--- src/rtl/mspu_pkg.sv ---
// Shared types and constants for the writeback stage.
package mspu_pkg;

  // Load funct3 encodings.
  localparam logic [2:0] F3_LB  = 3'b000;
  localparam logic [2:0] F3_LH  = 3'b001;
  localparam logic [2:0] F3_LW  = 3'b010;
  localparam logic [2:0] F3_LBU = 3'b100;
  localparam logic [2:0] F3_LHU = 3'b101;

  // One outstanding load: destination, type and byte offset within the word.
  typedef struct packed {
    logic [4:0] rd;
    logic [2:0] funct3;
    logic [1:0] offset;
  } lq_entry_t;

endpackage

--- src/rtl/load_align.sv ---
// Load data extraction: selects byte/halfword from an aligned word and extends it.
module load_align
  import mspu_pkg::*;
(
  input  logic [2:0]  funct3_i,
  input  logic [1:0]  offset_i,
  input  logic [31:0] rdata_i,
  output logic [31:0] result_o
);

  logic [7:0]  byte_sel;
  logic [15:0] half_sel;

  // Lane select then extend according to load type; unknown encodings pass the word.
  always_comb begin
    byte_sel = rdata_i[{offset_i, 3'b000} +: 8];
    half_sel = rdata_i[{offset_i[1], 4'b0000} +: 16];
    result_o = rdata_i;
    case (funct3_i)
      F3_LB:   result_o = {{24{byte_sel[7]}}, byte_sel};
      F3_LBU:  result_o = {24'h000000, byte_sel};
      F3_LH:   result_o = {{16{half_sel[15]}}, half_sel};
      F3_LHU:  result_o = {16'h0000, half_sel};
      default: result_o = rdata_i;
    endcase
  end

endmodule

--- src/rtl/reg_writeback.sv ---
// Writeback stage: arbitrates load responses and ALU results into one registered
// register-file write per cycle, tracks outstanding loads in order and flags hazards.
module reg_writeback
  import mspu_pkg::*;
#(
  parameter int unsigned LQ_DEPTH = 4
) (
  input  logic                        clk,
  input  logic                        reset,
  input  logic                        run,
  input  logic                        alu_valid,
  output logic                        alu_ready,
  input  logic [4:0]                  alu_rd,
  input  logic [31:0]                 alu_data,
  input  logic                        ld_issue_valid,
  output logic                        ld_issue_ready,
  input  logic [4:0]                  ld_rd,
  input  logic [2:0]                  ld_funct3,
  input  logic [1:0]                  ld_offset,
  input  logic                        mem_rvalid,
  input  logic [31:0]                 mem_rdata,
  input  logic [4:0]                  chk_a,
  input  logic [4:0]                  chk_b,
  output logic                        hazard_a,
  output logic                        hazard_b,
  output logic [4:0]                  waddr,
  output logic [31:0]                 wdata,
  output logic                        reg_we,
  output logic [$clog2(LQ_DEPTH):0]   lq_count,
  output logic                        err_unexpected
);

  localparam int unsigned PtrW = $clog2(LQ_DEPTH);
  localparam int unsigned CntW = PtrW + 1;

  lq_entry_t             lq_q [LQ_DEPTH];
  lq_entry_t             lq_d [LQ_DEPTH];
  logic [PtrW-1:0]       wr_ptr_q, wr_ptr_d;
  logic [PtrW-1:0]       rd_ptr_q, rd_ptr_d;
  logic [CntW-1:0]       count_q, count_d;
  logic [4:0]            waddr_q, waddr_d;
  logic [31:0]           wdata_q, wdata_d;
  logic                  reg_we_q, reg_we_d;
  logic                  err_q, err_d;

  logic                  lq_empty;
  logic                  push;
  logic                  pop;
  logic                  alu_fire;
  lq_entry_t             head;
  logic [31:0]           ld_result;
  logic [PtrW-1:0]       rel;

  // Handshakes: a load response always beats the ALU; ready depends on state only.
  always_comb begin
    lq_empty       = (count_q == '0);
    ld_issue_ready = run && (count_q < CntW'(LQ_DEPTH));
    alu_ready      = run && !mem_rvalid;
    push           = ld_issue_valid && ld_issue_ready;
    pop            = run && mem_rvalid && !lq_empty;
    alu_fire       = alu_valid && alu_ready;
    head           = lq_q[rd_ptr_q];
  end

  load_align u_load_align (
    .funct3_i (head.funct3),
    .offset_i (head.offset),
    .rdata_i  (mem_rdata),
    .result_o (ld_result)
  );

  // Queue next state: circular buffer, pointers wrap naturally at power-of-two depth.
  always_comb begin
    lq_d     = lq_q;
    wr_ptr_d = wr_ptr_q;
    rd_ptr_d = rd_ptr_q;
    count_d  = count_q;
    if (push) begin
      lq_d[wr_ptr_q] = '{rd: ld_rd, funct3: ld_funct3, offset: ld_offset};
      wr_ptr_d       = wr_ptr_q + 1'b1;
    end
    if (pop) begin
      rd_ptr_d = rd_ptr_q + 1'b1;
    end
    if (push && !pop) begin
      count_d = count_q + 1'b1;
    end else if (pop && !push) begin
      count_d = count_q - 1'b1;
    end
  end

  // Output register next state; x0 destinations still update address/data but never write.
  always_comb begin
    waddr_d  = waddr_q;
    wdata_d  = wdata_q;
    reg_we_d = 1'b0;
    err_d    = err_q | (run && mem_rvalid && lq_empty);
    if (pop) begin
      waddr_d  = head.rd;
      wdata_d  = ld_result;
      reg_we_d = (head.rd != 5'd0);
    end else if (alu_fire) begin
      waddr_d  = alu_rd;
      wdata_d  = alu_data;
      reg_we_d = (alu_rd != 5'd0);
    end
  end

  // Hazards: any live queue entry, or the write currently presented to the register file.
  always_comb begin
    hazard_a = 1'b0;
    hazard_b = 1'b0;
    rel      = '0;
    for (int unsigned i = 0; i < LQ_DEPTH; i++) begin
      rel = PtrW'(i) - rd_ptr_q;
      if ({1'b0, rel} < count_q) begin
        if (lq_q[i].rd == chk_a) hazard_a = 1'b1;
        if (lq_q[i].rd == chk_b) hazard_b = 1'b1;
      end
    end
    if (reg_we_q && (waddr_q == chk_a)) hazard_a = 1'b1;
    if (reg_we_q && (waddr_q == chk_b)) hazard_b = 1'b1;
    if (chk_a == 5'd0) hazard_a = 1'b0;
    if (chk_b == 5'd0) hazard_b = 1'b0;
  end

  // State registers with synchronous active-low reset.
  always_ff @(posedge clk) begin
    if (!reset) begin
      for (int unsigned i = 0; i < LQ_DEPTH; i++) lq_q[i] <= '0;
      wr_ptr_q <= '0;
      rd_ptr_q <= '0;
      count_q  <= '0;
      waddr_q  <= '0;
      wdata_q  <= '0;
      reg_we_q <= 1'b0;
      err_q    <= 1'b0;
    end else begin
      lq_q     <= lq_d;
      wr_ptr_q <= wr_ptr_d;
      rd_ptr_q <= rd_ptr_d;
      count_q  <= count_d;
      waddr_q  <= waddr_d;
      wdata_q  <= wdata_d;
      reg_we_q <= reg_we_d;
      err_q    <= err_d;
    end
  end

  always_comb begin
    waddr          = waddr_q;
    wdata          = wdata_q;
    reg_we         = reg_we_q;
    lq_count       = count_q;
    err_unexpected = err_q;
  end

endmodule

--- config.mk ---
export PLATFORM = asap7
export DESIGN_NAME = reg_writeback
export DESIGN_NICKNAME = d
export VERILOG_FILES = /design/src/rtl/mspu_pkg.sv /design/src/rtl/load_align.sv /design/src/rtl/reg_writeback.sv
export SDC_FILE = /design/constraint.sdc
export NUM_CORES = 1
export LEC_CHECK = 0
export ABC_AREA = 1
export BUFFER_PORTS_ARGS = -buffer_cell BUFx2_ASAP7_75t_R
export CORE_ASPECT_RATIO = 0.5
export CORE_MARGIN = 1
export CORE_UTILIZATION = 51
export CORNER = BC
export DETAILED_ROUTE_END_ITERATION = 6
export GPL_TIMING_DRIVEN = 0
export PLACE_DENSITY = 0.86
export REMOVE_ABC_BUFFERS = 1
export SLEW_MARGIN = 20
export SYNTH_ARGS = -nofsm -noshare
export SYNTH_HDL_FRONTEND = slang
export SYNTH_SLANG_ARGS = --single-unit
--- constraint.sdc ---
# times in ps, capacitances in fF
create_clock -name clk -period 200 [get_ports clk]
set_input_delay 20 -clock clk [delete_from_list [all_inputs] [get_ports clk]]
set_output_delay 20 -clock clk [all_outputs]
set_load 1 [all_outputs]
After elaboration in Yosys (flattened, before gate mapping)
Cells that the tools add are included.

storage, ports and cells
  register bits after elaboration = 86
  memories = 0
  bits in latches = 0
  output and inout bits = 46
  word-level logic and storage cells = 112
  memory bits (writable) = 0
  input bits = 95
  ROM bits = 0

cells by class
  reduce and logical (&&, ||, !) cells = 24
  bitwise gates (word level) = 3
  mux-type cells = 35
  $lt $le $gt $ge = 8
  $add $sub $neg = 8
  shifts and indexed selects = 2
  $mul = 0
  equality and inequality tests = 13
  divide/modulo/power cells = 0

operators by type and width
  kind                                                       number
  one-hot mux 32 bit (4 select lines)                        1
  2-to-1 mux 32 bit                                          2
  equality test 5 bit                                        10
  bitwise mux 40 bit                                         1
  variable part select 32 x 6 -> 16 bit                      1
  variable part select 32 x 6 -> 8 bit                       1
  2-to-1 mux 10 bit                                          3
  2-to-1 mux 1 bit                                           22
  binary-select mux 10 bit (select 2 bit)                    1
  demux 10 bit (select 2 bit)                                1
  logical AND 1 bit                                          12
  less-than comparator 2 x 3 -> 1 bit                        4
  zero test 5 bit                                            2
  2-to-1 mux 5 bit                                           2
  nonzero test 5 bit                                         2
  equality test 3 bit (second input constant)                2
  greater-or-equal comparator 3 bit (second input constant)  2
  zero test 3 bit                                            2
  2-to-1 mux 3 bit                                           2
  inverter 2 -> 3 bit                                        2
  adder 2 x 1 -> 2 bit (second input constant)               2
  zero test 1 bit                                            4
  nonzero test 2 bit                                         2
  subtractor 1 x 2 -> 2 bit (first input constant)           2
  other kinds (7)                                            8

Depth between registers and ports, before layout
Gate-level depths: netlist of run 1.

  depth in word-level cells = 11
  mapped depth = 12
  depth with buffers taken out = 10

By module
A second synthesis of run 1 with hierarchy kept.

second synthesis, totals
  cells, all modules = 756
  area, all modules = 95.003 um^2

modules (own cells, without submodules)
  module         instances  sequential area each (um^2)  area each (um^2)  cells each
  reg_writeback  1          25.078                       77.303            609
  load_align     1          0.000                        17.700            147

Worst setup path before layout of run 1
Ideal clock, no wire load.

  kind = register to register
  start = register rd_ptr_q[1]
  end = register wdata_q[18], in the netlist wdata[18]
  data arrival time = 203.6 ps
  setup time = 15.0 ps
  buffers on the path = 2
  clock period less this slack = 218.6 ps
  stages on the path, launching flop included = 11
  required time = 185.0 ps
  slack = -18.6 ps
  cells stage by stage = DFFHQNx1 > BUFx6f > INVx6 > OAI21x1 > NOR2x2 > NOR2x2 > AOI21x1 > OAI21x1 > NAND2x2 > BUFx6f > OA21x2

between the ends
  word-level cells in the longest chain between the ends = 7
  elaborated cells between the ends (all ways) = 12
  classes of those cells = 3 x eq/ne; 2 x shift; 5 x mux; 1 x bitwise; 1 x reduce/logical

ends and longest elaborated chain
  what                                                           RTL line              RTL
  start: declaration                                             reg_writeback.sv:39   logic [PtrW-1:0] rd_ptr_q, rd_ptr_d;
  start signal: assignment                                       reg_writeback.sv:141  rd_ptr_q <= rd_ptr_d;
  inverter 2 -> 3 bit (implied by the code) (*)                  reg_writeback.sv:62   head = lq_q[rd_ptr_q];
  binary-select mux 10 bit (select 2 bit) (*)                    reg_writeback.sv:62
  2-to-1 mux 10 bit (implied by the code) (*) (2 in a row)       reg_writeback.sv:62
  variable part select 32 x 6 -> 16 bit (tied with other cells)  load_align.sv:17      half_sel = rdata_i[{offset_i[1], 4'b0000} +: 16];
  one-hot mux 32 bit (4 select lines) (*)                        load_align.sv:19      case (funct3_i)
  2-to-1 mux 32 bit (*)                                          reg_writeback.sv:98   if (pop) begin
  end signal: assignment                                         reg_writeback.sv:144  wdata_q <= wdata_d;
  end: declaration                                               reg_writeback.sv:42   logic [31:0] wdata_q, wdata_d;

Mark *: on every way between the ends. The rest lies on a longest branch, timed or not. The select of a mux whose other input is x is not followed.
A chain may end at the register's enable or synchronous reset.

Worst setup path after layout of run 1
  start = register rd_ptr_q[1]
  end = output hazard_b

between the ends
  word-level cells in the longest chain between the ends = 11
  elaborated cells between the ends (all ways) = 17
  classes of those cells = 4 x add/sub; 4 x order compare; 9 x mux

ends and longest elaborated chain
  what                                 RTL line              RTL
  subtractor 1 x 2 -> 2 bit            reg_writeback.sv:115  rel = PtrW'(i) - rd_ptr_q;
  less-than comparator 2 x 3 -> 1 bit  reg_writeback.sv:116  if ({1'b0, rel} < count_q) begin
  2-to-1 mux 1 bit                     reg_writeback.sv:116
  2-to-1 mux 1 bit                     reg_writeback.sv:118  if (lq_q[i].rd == chk_b) hazard_b = 1'b1;
  2-to-1 mux 1 bit                     reg_writeback.sv:116
  2-to-1 mux 1 bit                     reg_writeback.sv:118
  2-to-1 mux 1 bit                     reg_writeback.sv:116
  2-to-1 mux 1 bit                     reg_writeback.sv:118
  2-to-1 mux 1 bit (*)                 reg_writeback.sv:116
  2-to-1 mux 1 bit (*)                 reg_writeback.sv:122  if (reg_we_q && (waddr_q == chk_b)) hazard_b = 1'b1;
  2-to-1 mux 1 bit (*)                 reg_writeback.sv:124  if (chk_b == 5'd0) hazard_b = 1'b0;
  end: declaration                     reg_writeback.sv:25   output logic hazard_b,

Mark *: on every way between the ends. The rest lies on a longest branch, timed or not.

==> results of run 1 <==
[layout by cell type, fill, tap and decap left out, drive strengths merged, types with 17 or more instances in the layout]
master,Yosys,routed
BUF,58,267
INV,122,125
AO21,91,91
DFFHQN,86,86
NAND2,67,67
OAI21,64,64
AOI21,54,54
XOR2,49,49
NOR2,47,49
OA21,34,34
OA211,30,30
AND3,21,21
OR2,17,17
[worst max-delay path, cell delays in order (launching register included)]
cell,delay [ps]
DFFHQNx3,54
BUFx6f,18
BUFx12f,15
NOR2x2,10
AO21x1,14
AO21x1,17
AND3x1,22
NOR2x1,12
AOI21x1,10
BUFx3,14
[layer usage]
| layer | global-route usage | up-vias |
|---|---|---|
| M2 | 0.268 | 4161 |
| M1 | - | 2980 |
| M5 | 0.0442 | 4 |
| M4 | 0.0409 | 143 |
| M7 | 0 | - |
| M3 | 0.262 | 735 |
| M6 | 0 | 2 |
[flip-flops by register name (all words and copies together), names as in the netlist]
register,flops
lq_q,40
wdata,32
waddr,5
lq_count,3
rd_ptr_q,2
wr_ptr_q,2
err_unexpected,1
reg_we,1
[power by group]
group	leakage, nW	internal, W	switching [W]
logic	62.6	0.000506	0.000556
registers	14.3	0.000745	0.0000531
clock network	2.09	0.000299	0.000244
[timing repair]
action	CTS	global route
endpoints found under the hold margin	35	2
pin swaps	54	18
setup endpoints to repair	86	42
cloned	4	0
setup buffers	52	2
gates resized for setup	67	8
hold buffers	54	2
[final cells by class]
cell class,instances,area [µm²]
repair buffers,253,21.9
inverters,122,6.02
well taps,68,1.98
clock inverters,2,0.175
clock buffers,14,2.22
flip-flops and latches,86,25.2
fillers,708,58.8
multi-input cells,519,57.1
repair inverters,2,0.175
[how the worst max path moves through the flow]
stage,from,endpoint,depth (start not counted)
2_1_floorplan,lq_count[2],wdata[15],6
3_3_place_gp,lq_count[2],wdata[15],6
3_5_place_dp,rd_ptr_q[0],wdata[3],9
4_1_cts,rd_ptr_q[0],hazard_b,9
5_1_grt,rd_ptr_q[0],hazard_b,9
6_report,rd_ptr_q[1],hazard_b,9
[metrics by stage]
stage / TNS [ps] / area (µm²) / setup WS (ps) / hold WS [ps]
finish: -1873 / 115 / -60.6 / 1.09
global route: -2057 / 115 / -66.6 / 0.570
CTS: -1354 / 114 / -52.4 / 0.189
detailed placement: -7936 / 100 / -183 / 38.0
global placement: -14276 / 98.9 / -416 / 37.6
floorplan: -9438 / 86.7 / -313 / 20.0
[logic make-up (layout without fill, tap and decap cells)]
family | count (synthesis) | in the layout | share of synthesized area
xor+xnor | 51 | 51 | 0.0894
compound gates | 288 | 288 | 0.340
fa+ha+maj | 1 | 1 | 0.00223
flops | 86 | 86 | 0.274
simple gates | 177 | 179 | 0.182
buf+inv | 180 | 393 | 0.112
==> results.md, run 1 <==
- Status: finished with violations
- Failing checks: setup timing
- Full die area: 240 µm²
- Count of buffers inserted at the top-level ports: 140
- Core area: 174 µm²
- Die Span Y: 11.5 µm
- Relative slew slack: 0.663
- DR WL M3: 1220 µm
- Proportion of layout cells with a drive suffix above 1: 0.452
- CP required: 180 ps
- Post-Place Cells: 938
- Root Driver: BUFx4
- DRT Pass-1 Iters: 4
- Fin crit share: 1.30
- Finished Layout Cells: 1066
- Wirelength, routed: 2500 µm
- Hold Crit Depth: 4
- Initial Utilization: 0.527
- Distinct cells, synth: 35
- Clk Latency, worst-skew pair: 49 ps
- Register area share after synthesis: 0.274
- CP startpoint kind: flip-flop
- CTS tree: built
- CP Capture Type: primary output
- Via density: 7.53
- R2R Setup Slk: -57 ps
- Largest net degree at the start of global routing: 47
- Clk buf depth: 2
- Reg-to-Reg End: wdata[30]
- DP HPWL: 1530 µm
- Number of global-route vias before repair: 7714
- Commonest cells in the synthesized netlist: INVx1, AO21x1, DFFHQNx1
- DR vias: 8025
- Crit-path max FO: 13
- TritonCTS Sinks: 86
- WS Path Type: flip-flop to primary output
- GRT Util Overall: 0.127
- Fmax: 3.84 GHz
- Yosys top cell area share: 0.274
- RSZ-0062 raised after global routing: yes
- Cts bufs inserted: 9
- Yosys warnings: 1
- Final setup fails: 42
- Total gr overflow: 0
- Diode count: 0
- Post-synth top flop: DFFHQNx1
- Final hold vios: 0
- GP Congestion: 0.586
- Min setup slack post-route: -60.6 ps
- Final Skew: 3.98 ps
- Synth area leaders: DFFHQNx1, AO21x1, XOR2x2
- WHS Endpoint: lq_q[2]
- Tot Pwr: 0.00240 W
- # IOs: 141
- Path depth of the worst reg2reg path: 14
- DRC errors left: 0
- Core Util, Final: 0.661
- Cell Area, Synth: 91.4 µm²
- Critical path arrival: 241 ps
- Min-delay src: ld_funct3[0]
- # Max-Cap Violations: 0
- Die Wd: 20.9 µm
- Clock transition at path regs: 22 ps
- Async S/R FF share, synth: 0
- Final-report max-slew violation count: 0
- Tmin final: 261 ps
- Wire per inst: 2.35 µm
- Yosys reg bits: 86
- Tightest Hold Check Type: primary input to flip-flop
- Row Count: 34
- Fin nets: 1089
- Max Used Layer: M7
- Cells after Synth: 783
- Worst-Margin Slew: 108 ps
- DRT antenna net count: 0
- Htree depth: 3
- Starting DRC count in detailed routing: 169
- VDD IR max: 0.00801 V
- DRT M2 WL: 795 µm
- Crit Reg-Reg Startpoint: rd_ptr_q[0]
- Area grow syn2layout: 25.5%
- PD cells: 20900 nW/µm²
- First-pass GRT wire length: 3890 µm
- Leakage: 78.9 nW
- Synth area leader: DFFHQNx1
- Syn Area/Cell: 0.117 µm²
- Most frequent cell after synthesis: INVx1
- DR WL M4: 357 µm
No activity file was read; power rests on OpenSTA's default activity.
==> inputs of run 2 (changes only) <==
- CORE_UTILIZATION: 51 -> 52
- PLACE_DENSITY: 0.86 -> 0.87
- SYNTH_HIERARCHICAL: default -> 1
- SYNTH_MINIMUM_KEEP_SIZE: default -> 0
==> results.md, run 2 <==
- Wire per inst: 2.27 µm (-3.3%)
- Area grow syn2layout: 21.8%
- Final Cell Area: 116 µm² (+0.85%)
- # Max-Cap Violations: 0 (unchanged)
- Relative slew slack: 0.373 (-0.290)
- Placed Area: 103 µm² (+2.7%)
- Via density: 7.37 (-2.1%)
- CTS tree: built
- VDD IR max: 0.00548 V (-32%)
- Largest family of logic cells by synthesized area: simple AND/OR/NAND/NOR gates
- Fin crit share: 1.51 (+0.210)
- DRT antenna net count: 0 (unchanged)
- Syn Area/Cell: 0.126 µm² (+7.6%)
- TritonCTS Sinks: 86 (unchanged)
- Count of buffers inserted at the top-level ports: 140 (unchanged)
- Final-report max-slew violation count: 0 (unchanged)
- Clk Latency, worst-skew pair: 49 ps (about the same)
- CP startpoint kind: flip-flop
- Starting DRC count in detailed routing: 160 (-5.3%)
- PD cells: 19100 nW/µm² (-8.6%)
- Post-Place Cells: 916 (-2.3%)
- DP HPWL: 1480 µm (-3.5%)
- WS Path Type: flip-flop to flip-flop
- Die Span Y: 11.6 µm (+0.78%)
- DR vias: 7618 (-5.1%)
- Async S/R FF share, synth: 0 (unchanged)
- Tot Pwr: 0.00222 W (-7.8%)
- Crit-path max FO: 7 (-6)
- Most common cell after layout, fill and taps aside: BUFx2
- Full die area: 244 µm² (+1.6%)
- Adder-Cell Fraction of Synth Area: 0.00215 (-0.0000836)
- Fmax: 3.30 GHz (-14%)
- Leading cell types in the layout, fill and taps excluded: BUFx2, NAND2x1, OA21x2
- Core area: 180 µm² (+3.8%)
- Total gr overflow: 0 (unchanged)
- Tmin final: 303 ps (+42.0 ps)
- DRT Pass-1 Iters: 4 (unchanged)
- Row Count: 35 (+2.9%)
- GRT Util Overall: 0.116 (-0.0102)
- Yosys top cell area share: 0.264 (-0.0103)
- Die Wd: 21.1 µm (+0.85%)
- Status: finished with violations
- Critical path arrival: 344 ps (+103 ps)
- Min setup slack post-route: -103 ps (-42.0 ps)
- Initial Utilization: 0.527 (about the same)
- XOR/XNOR Fraction of Synth Area: 0.0726 (-0.0169)
- Tightest Hold Check Type: primary input to flip-flop
- Root Driver: BUFx4
- Core Util, Final: 0.642 (-0.0189)
- Largest net degree at the start of global routing: 66 (+40%)
- Worst-Margin Slew: 201 ps (+92.9 ps)
- First-pass GRT wire length: 3670 µm (-5.8%)
- Diode count: 0 (unchanged)
- Register area share after synthesis: 0.264 (-0.0103)
- Final setup fails: 57 (+36%)
- Distinct cells, synth: 36 (+2.9%)
- Leakage: 81.4 nW (+3.1%)
- Cells after Synth: 756 (-3.4%)
- Failing checks: setup timing
- Finished Layout Cells: 1034 (-3.0%)
- Synth area leader: DFFHQNx1
- Biggest register: lq_q
- RSZ-0062 raised after global routing: yes
- Max reg flops: 40 (unchanged)
- Cts bufs inserted: 9 (unchanged)
- Filler cell count: 862 (+22%)
- Compound-cell area share of the yosys netlist: 0.278 (-0.0619)
- Yosys warnings: 33 (+32)
- DRC errors left: 0 (unchanged)
- Wirelength, routed: 2350 µm (-6.2%)
- CP Capture Type: flip-flop
- Most frequent cell after synthesis: NAND2x1
- Commonest cells in the synthesized netlist: NAND2x1, DFFHQNx1, INVx1
- Clock transition at path regs: 23 ps (about the same)
- Place WS: -326 ps (-142 ps)
- Clk buf depth: 2 (unchanged)
- Htree depth: 3 (unchanged)
- Final Skew: 3.29 ps (-0.694 ps)
- Post-synth top flop: DFFHQNx1
- GP Congestion: 0.570 (-2.7%)
- Cell Area, Synth: 95.0 µm² (+3.9%)
- Number of global-route vias before repair: 7210 (-6.5%)
- Final hold vios: 0 (unchanged)
- Fin nets: 1055 (-3.1%)
- # IOs: 141 (unchanged)
- Simple-gate share of the synthesized area: 0.285 (+0.103)
- Synth area leaders: DFFHQNx1, NAND2x1, OA21x2
- Yosys reg bits: 86 (unchanged)
- Proportion of layout cells with a drive suffix above 1: 0.536 (+0.0844)
- CP required: 241 ps (+61 ps)
run 2: cell types whose count changed after synthesis, moves of 36 or more:
| cell | change |
|---|---|
| AO21x1 | -66 |
| INVx1 | -36 |
| OA21x2 | +48 |
| OAI21x1 | -46 |
| AND2x2 | +42 |
run 2: final timing paths:
| kind | startpoint | end | slack (ps) | cells past startpoint |
|---|---|---|---|---|
| max | rd_ptr_q[0] | wdata[28] | -103 | 14 |
| min | ld_rd[4] | lq_q[19] | 1 | 3 |
| max reg2reg | rd_ptr_q[0] | wdata[28] | -103 | 14 |
| min reg2reg | lq_q[20] | lq_q[20] | 46 | 2 |
run 2: what timing repair did:
action,in CTS,in global routing
resized for setup,52,4
gates cloned,6,0
pin swaps,48,21
setup buffers,35,8
hold endpoints to repair,78,0
hold buffers,53,0
setup endpoints to repair,70,58
run 2: cell families after synthesis:
logic type	after synthesis
buf+inv	143
compound gates	232
simple gates	251
fa+ha+maj	1
flops	86
xor+xnor	43
run 2: area by class of cell:
| class | count | area, µm² | share of cell area |
|---|---|---|---|
| clock buffers | 10 | 1.15 | 0.00995 |
| clock inverters | 6 | 0.831 | 0.00718 |
| inverters | 89 | 4.24 | 0.0367 |
| multi-input cells | 531 | 61.8 | 0.534 |
| flip-flops and latches | 86 | 25.2 | 0.217 |
| well taps | 70 | 2.04 | 0.0176 |
| repair buffers | 242 | 20.5 | 0.177 |
run 2: worst max-delay path, cell delays in order, from the launching register on:
cell and delay, ps:
DFFHQNx3 53, BUFx6f 17, BUFx12f 14, NAND2x2 5
OA211x2 28, AO221x2 32, BUFx6f 16, BUFx6f 12
INVx3 5, AND3x4 18, NAND2x2 16, BUFx6f 22
NAND3x2 12, AO22x1 18, OA21x2 16
run 2: routing by layer:
metal | vias to the layer above | wire length (µm) | track usage
M5 | 0 | 86 | 0.0262
M4 | 99 | 243 | 0.0310
M7 | - | 0 | 0
M3 | 585 | 1130 | 0.245
M2 | 4044 | 880 | 0.261
M1 | 2890 | - | -
M6 | 0 | 0 | 0
run 2: stage by stage:
step | hold slack, ps | setup TNS [ps]
after CTS | 0.667 | -3275
after floorplan | 20.0 | -11217
after global placement | 39.2 | -15258
after global routing | 0.903 | -3783
after detailed placement | 39.7 | -12050
final | 1.27 | -3488
run 2: power by group:
group | leakage [nW] | total [W] | switching, W | internal [W]
Sequential | 14.3 | 0.000770 | 0.0000431 | 0.000727
Combinational | 65.6 | 0.00101 | 0.000503 | 0.000509
Clock | 1.41 | 0.000433 | 0.000265 | 0.000167
==> inputs of run 3 (changes only) <==
- REMOVE_ABC_BUFFERS: 1 -> default
==> results.md, run 3 (same netlist as run 2, synthesis figures left out) <==
- Final hold vios: 0 (unchanged)
- Internal: 0.00150 W (+7.0%)
- Full die area: 244 µm² (unchanged)
- Clk pwr share: 0.230 (+0.035)
- # IOs: 141 (unchanged)
- DRT Pass-1 Iters: 4 (unchanged)
- Die Span Y: 11.6 µm (unchanged)
- Initial Utilization: 0.527 (unchanged)
- Crit-path most repeated cell: BUFx6f
- Critical path arrival: 324 ps (-20 ps)
- Footprint of the multi-input gates: 61.6 µm² (-0.38%)
- Fin Hold WS: 1.30 ps (+0.0238 ps)
- Delay-heaviest family, CP: compound AO/OA/AOI/OAI gates
- Crit-path max FO: 6 (-1)
- CP startpoint kind: flip-flop
- Worst-Margin Slew: 53.1 ps (-148 ps)
- # Max-Cap Violations: 0 (unchanged)
- Wire per inst: 2.10 µm (-7.2%)
- DR vias: 7420 (-2.6%)
- Post-Place Cells: 956 (+4.4%)
- Filler cell count: 815 (-5.5%)
- RSZ-0062 raised after global routing: yes
- GP Congestion: 0.584 (+2.4%)
- Failing checks: setup timing
- Fin crit share: 1.41 (-0.101)
- Biggest register: lq_q
- Syn Nets: 852
- Tot Pwr: 0.00228 W (+2.9%)
- Finished Layout Cells: 1053 (+1.8%)
- Relative slew slack: 0.834 (+0.462)
- CP Capture Type: flip-flop
- Min setup slack post-route: -82.5 ps (+20.2 ps)
- First-pass GRT wire length: 3460 µm (-5.8%)
- Clock transition at path regs: 21 ps (about the same)
- Cts bufs inserted: 9 (unchanged)
- Max reg flops: 40 (unchanged)
- DP HPWL: 1720 µm (+16%)
- Logic gate share of total power: 0.434 (-0.023)
- Root Driver: BUFx4
- GRT Util Overall: 0.110 (-0.00681)
- DRC errors left: 0 (unchanged)
- Htree depth: 3 (unchanged)
- Leakage: 83.3 nW (+2.4%)
- P_sw: 0.000777 W (-4.3%)
- CP required: 241 ps (about the same)
- VDD IR max: 0.00691 V (+26%)
- Via density: 7.05 (-4.4%)
- DRT antenna net count: 0 (unchanged)
- Clk Latency, worst-skew pair: 50 ps (about the same)
- Final-report max-slew violation count: 0 (unchanged)
- Slowest stage delay, CP: 51 ps (-3 ps)
- Number of global-route vias before repair: 6967 (-3.4%)
- Buffer and inverter count on the worst path: 4 (-2)
- Fmax: 3.54 GHz (+7.1%)
- Sum of negative setup slack: -2622 ps (+866 ps)
- Critical-path cell list: BUFx6f -> BUFx12f -> NAND2x2 -> OA211x2 -> AO221x1 -> BUFx6f -> NOR2x2 -> AND2x4 -> OAI21x1 -> BUFx12 -> NAND3x2 -> AO22x1 -> OA21x2
- Area grow syn2layout: 23.5%
- Crit path max-delay cell type: DFFHQNx2
- Core Util, Final: 0.651 (+0.00906)
- Core area: 180 µm² (unchanged)
- Wirelength, routed: 2220 µm (-5.5%)
- PD cells: 19400 nW/µm² (+1.5%)
- Starting DRC count in detailed routing: 106 (-34%)
- Final setup fails: 36 (-37%)
- Most common cell after layout, fill and taps aside: BUFx2
- CTS tree: built
- Diode count: 0 (unchanged)
- Fin nets: 1074 (+1.8%)
- Register area: 25.1 µm² (-0.23%)
- Count of buffers inserted at the top-level ports: 130 (-7.1%)
- Leading cell types in the layout, fill and taps excluded: BUFx2, NAND2x1, DFFHQNx1
- Total gr overflow: 0 (unchanged)
- Proportion of layout cells with a drive suffix above 1: 0.539 (+0.00286)
- TritonCTS Sinks: 86 (unchanged)
- Sw Ratio: 0.341 (-0.0256)
- Largest net degree at the start of global routing: 15 (-77%)
- Tightest Hold Check Type: primary input to flip-flop
- Die Wd: 21.1 µm (unchanged)
- Tmin final: 282 ps (-20.2 ps)
- Sequential share of power: 0.335 (-0.012)
- WS Path Type: flip-flop to flip-flop
- Clk buf depth: 2 (unchanged)
- Row Count: 35 (unchanged)
- Status: finished with violations
- Final Skew: 3.29 ps (+0.00203 ps)
run 3: tightest hold or removal path: stages:
cell and delay, ps:
BUFx2 15, AND3x1 13, OA21x2 16
run 3: worst paths after layout:
kind | slack, ps | start | cells past startpoint | to
setup / recovery | -82 | rd_ptr_q[0] | 13 | wdata[30]
hold / removal | 1 | run | 3 | err_unexpected
setup reg to reg | -82 | rd_ptr_q[0] | 13 | wdata[30]
hold reg to reg | 46 | lq_q[2] | 2 | lq_q[2]
run 3: per-layer routing:
metal,wire [µm],part of all wire,track usage
M2,865,0.39,0.263
M3,1040,0.47,0.216
M4,220,0.099,0.0237
M5,92,0.042,0.0310
M6,0,0,0
M7,0,0,0
run 3: area by class of cell:
class,count,share of cell area
plain buffers,54,0.0482
clock buffers,14,0.0183
clock inverters,2,0.00149
inverters,89,0.0355
multi-input cells,527,0.525
flip-flops and latches,86,0.214
well taps,70,0.0174
repair buffers,211,0.140
run 3: power by group through the flow:
stage / logic (W) / clock network, W / registers [W]
2_1_floorplan: 0.000725 / 0 / 0.000784
3_3_place_gp: 0.000868 / 0 / 0.000789
3_5_place_dp: 0.000879 / 0 / 0.000790
4_1_cts: 0.000968 / 0.000522 / 0.000764
5_1_grt: 0.00103 / 0.000541 / 0.000767
6_report: 0.000990 / 0.000525 / 0.000765
run 3: stage by stage:
step	area, µm²	worst slack, ps
3_3_place_gp	107	-109
3_5_place_dp	107	-112
5_1_grt	117	-89.1
6_report	117	-82.5
4_1_cts	116	-79.1
2_1_floorplan	95.6	-93.7
run 3: what timing repair did:
action / in CTS / in global routing
hold buffers: 54 / 1
pin swaps: 29 / 31
setup buffers: 21 / 3
resized for setup: 27 / 15
hold endpoints to repair: 79 / 1
endpoints found under the setup margin: 36 / 39
cloned: 3 / 0
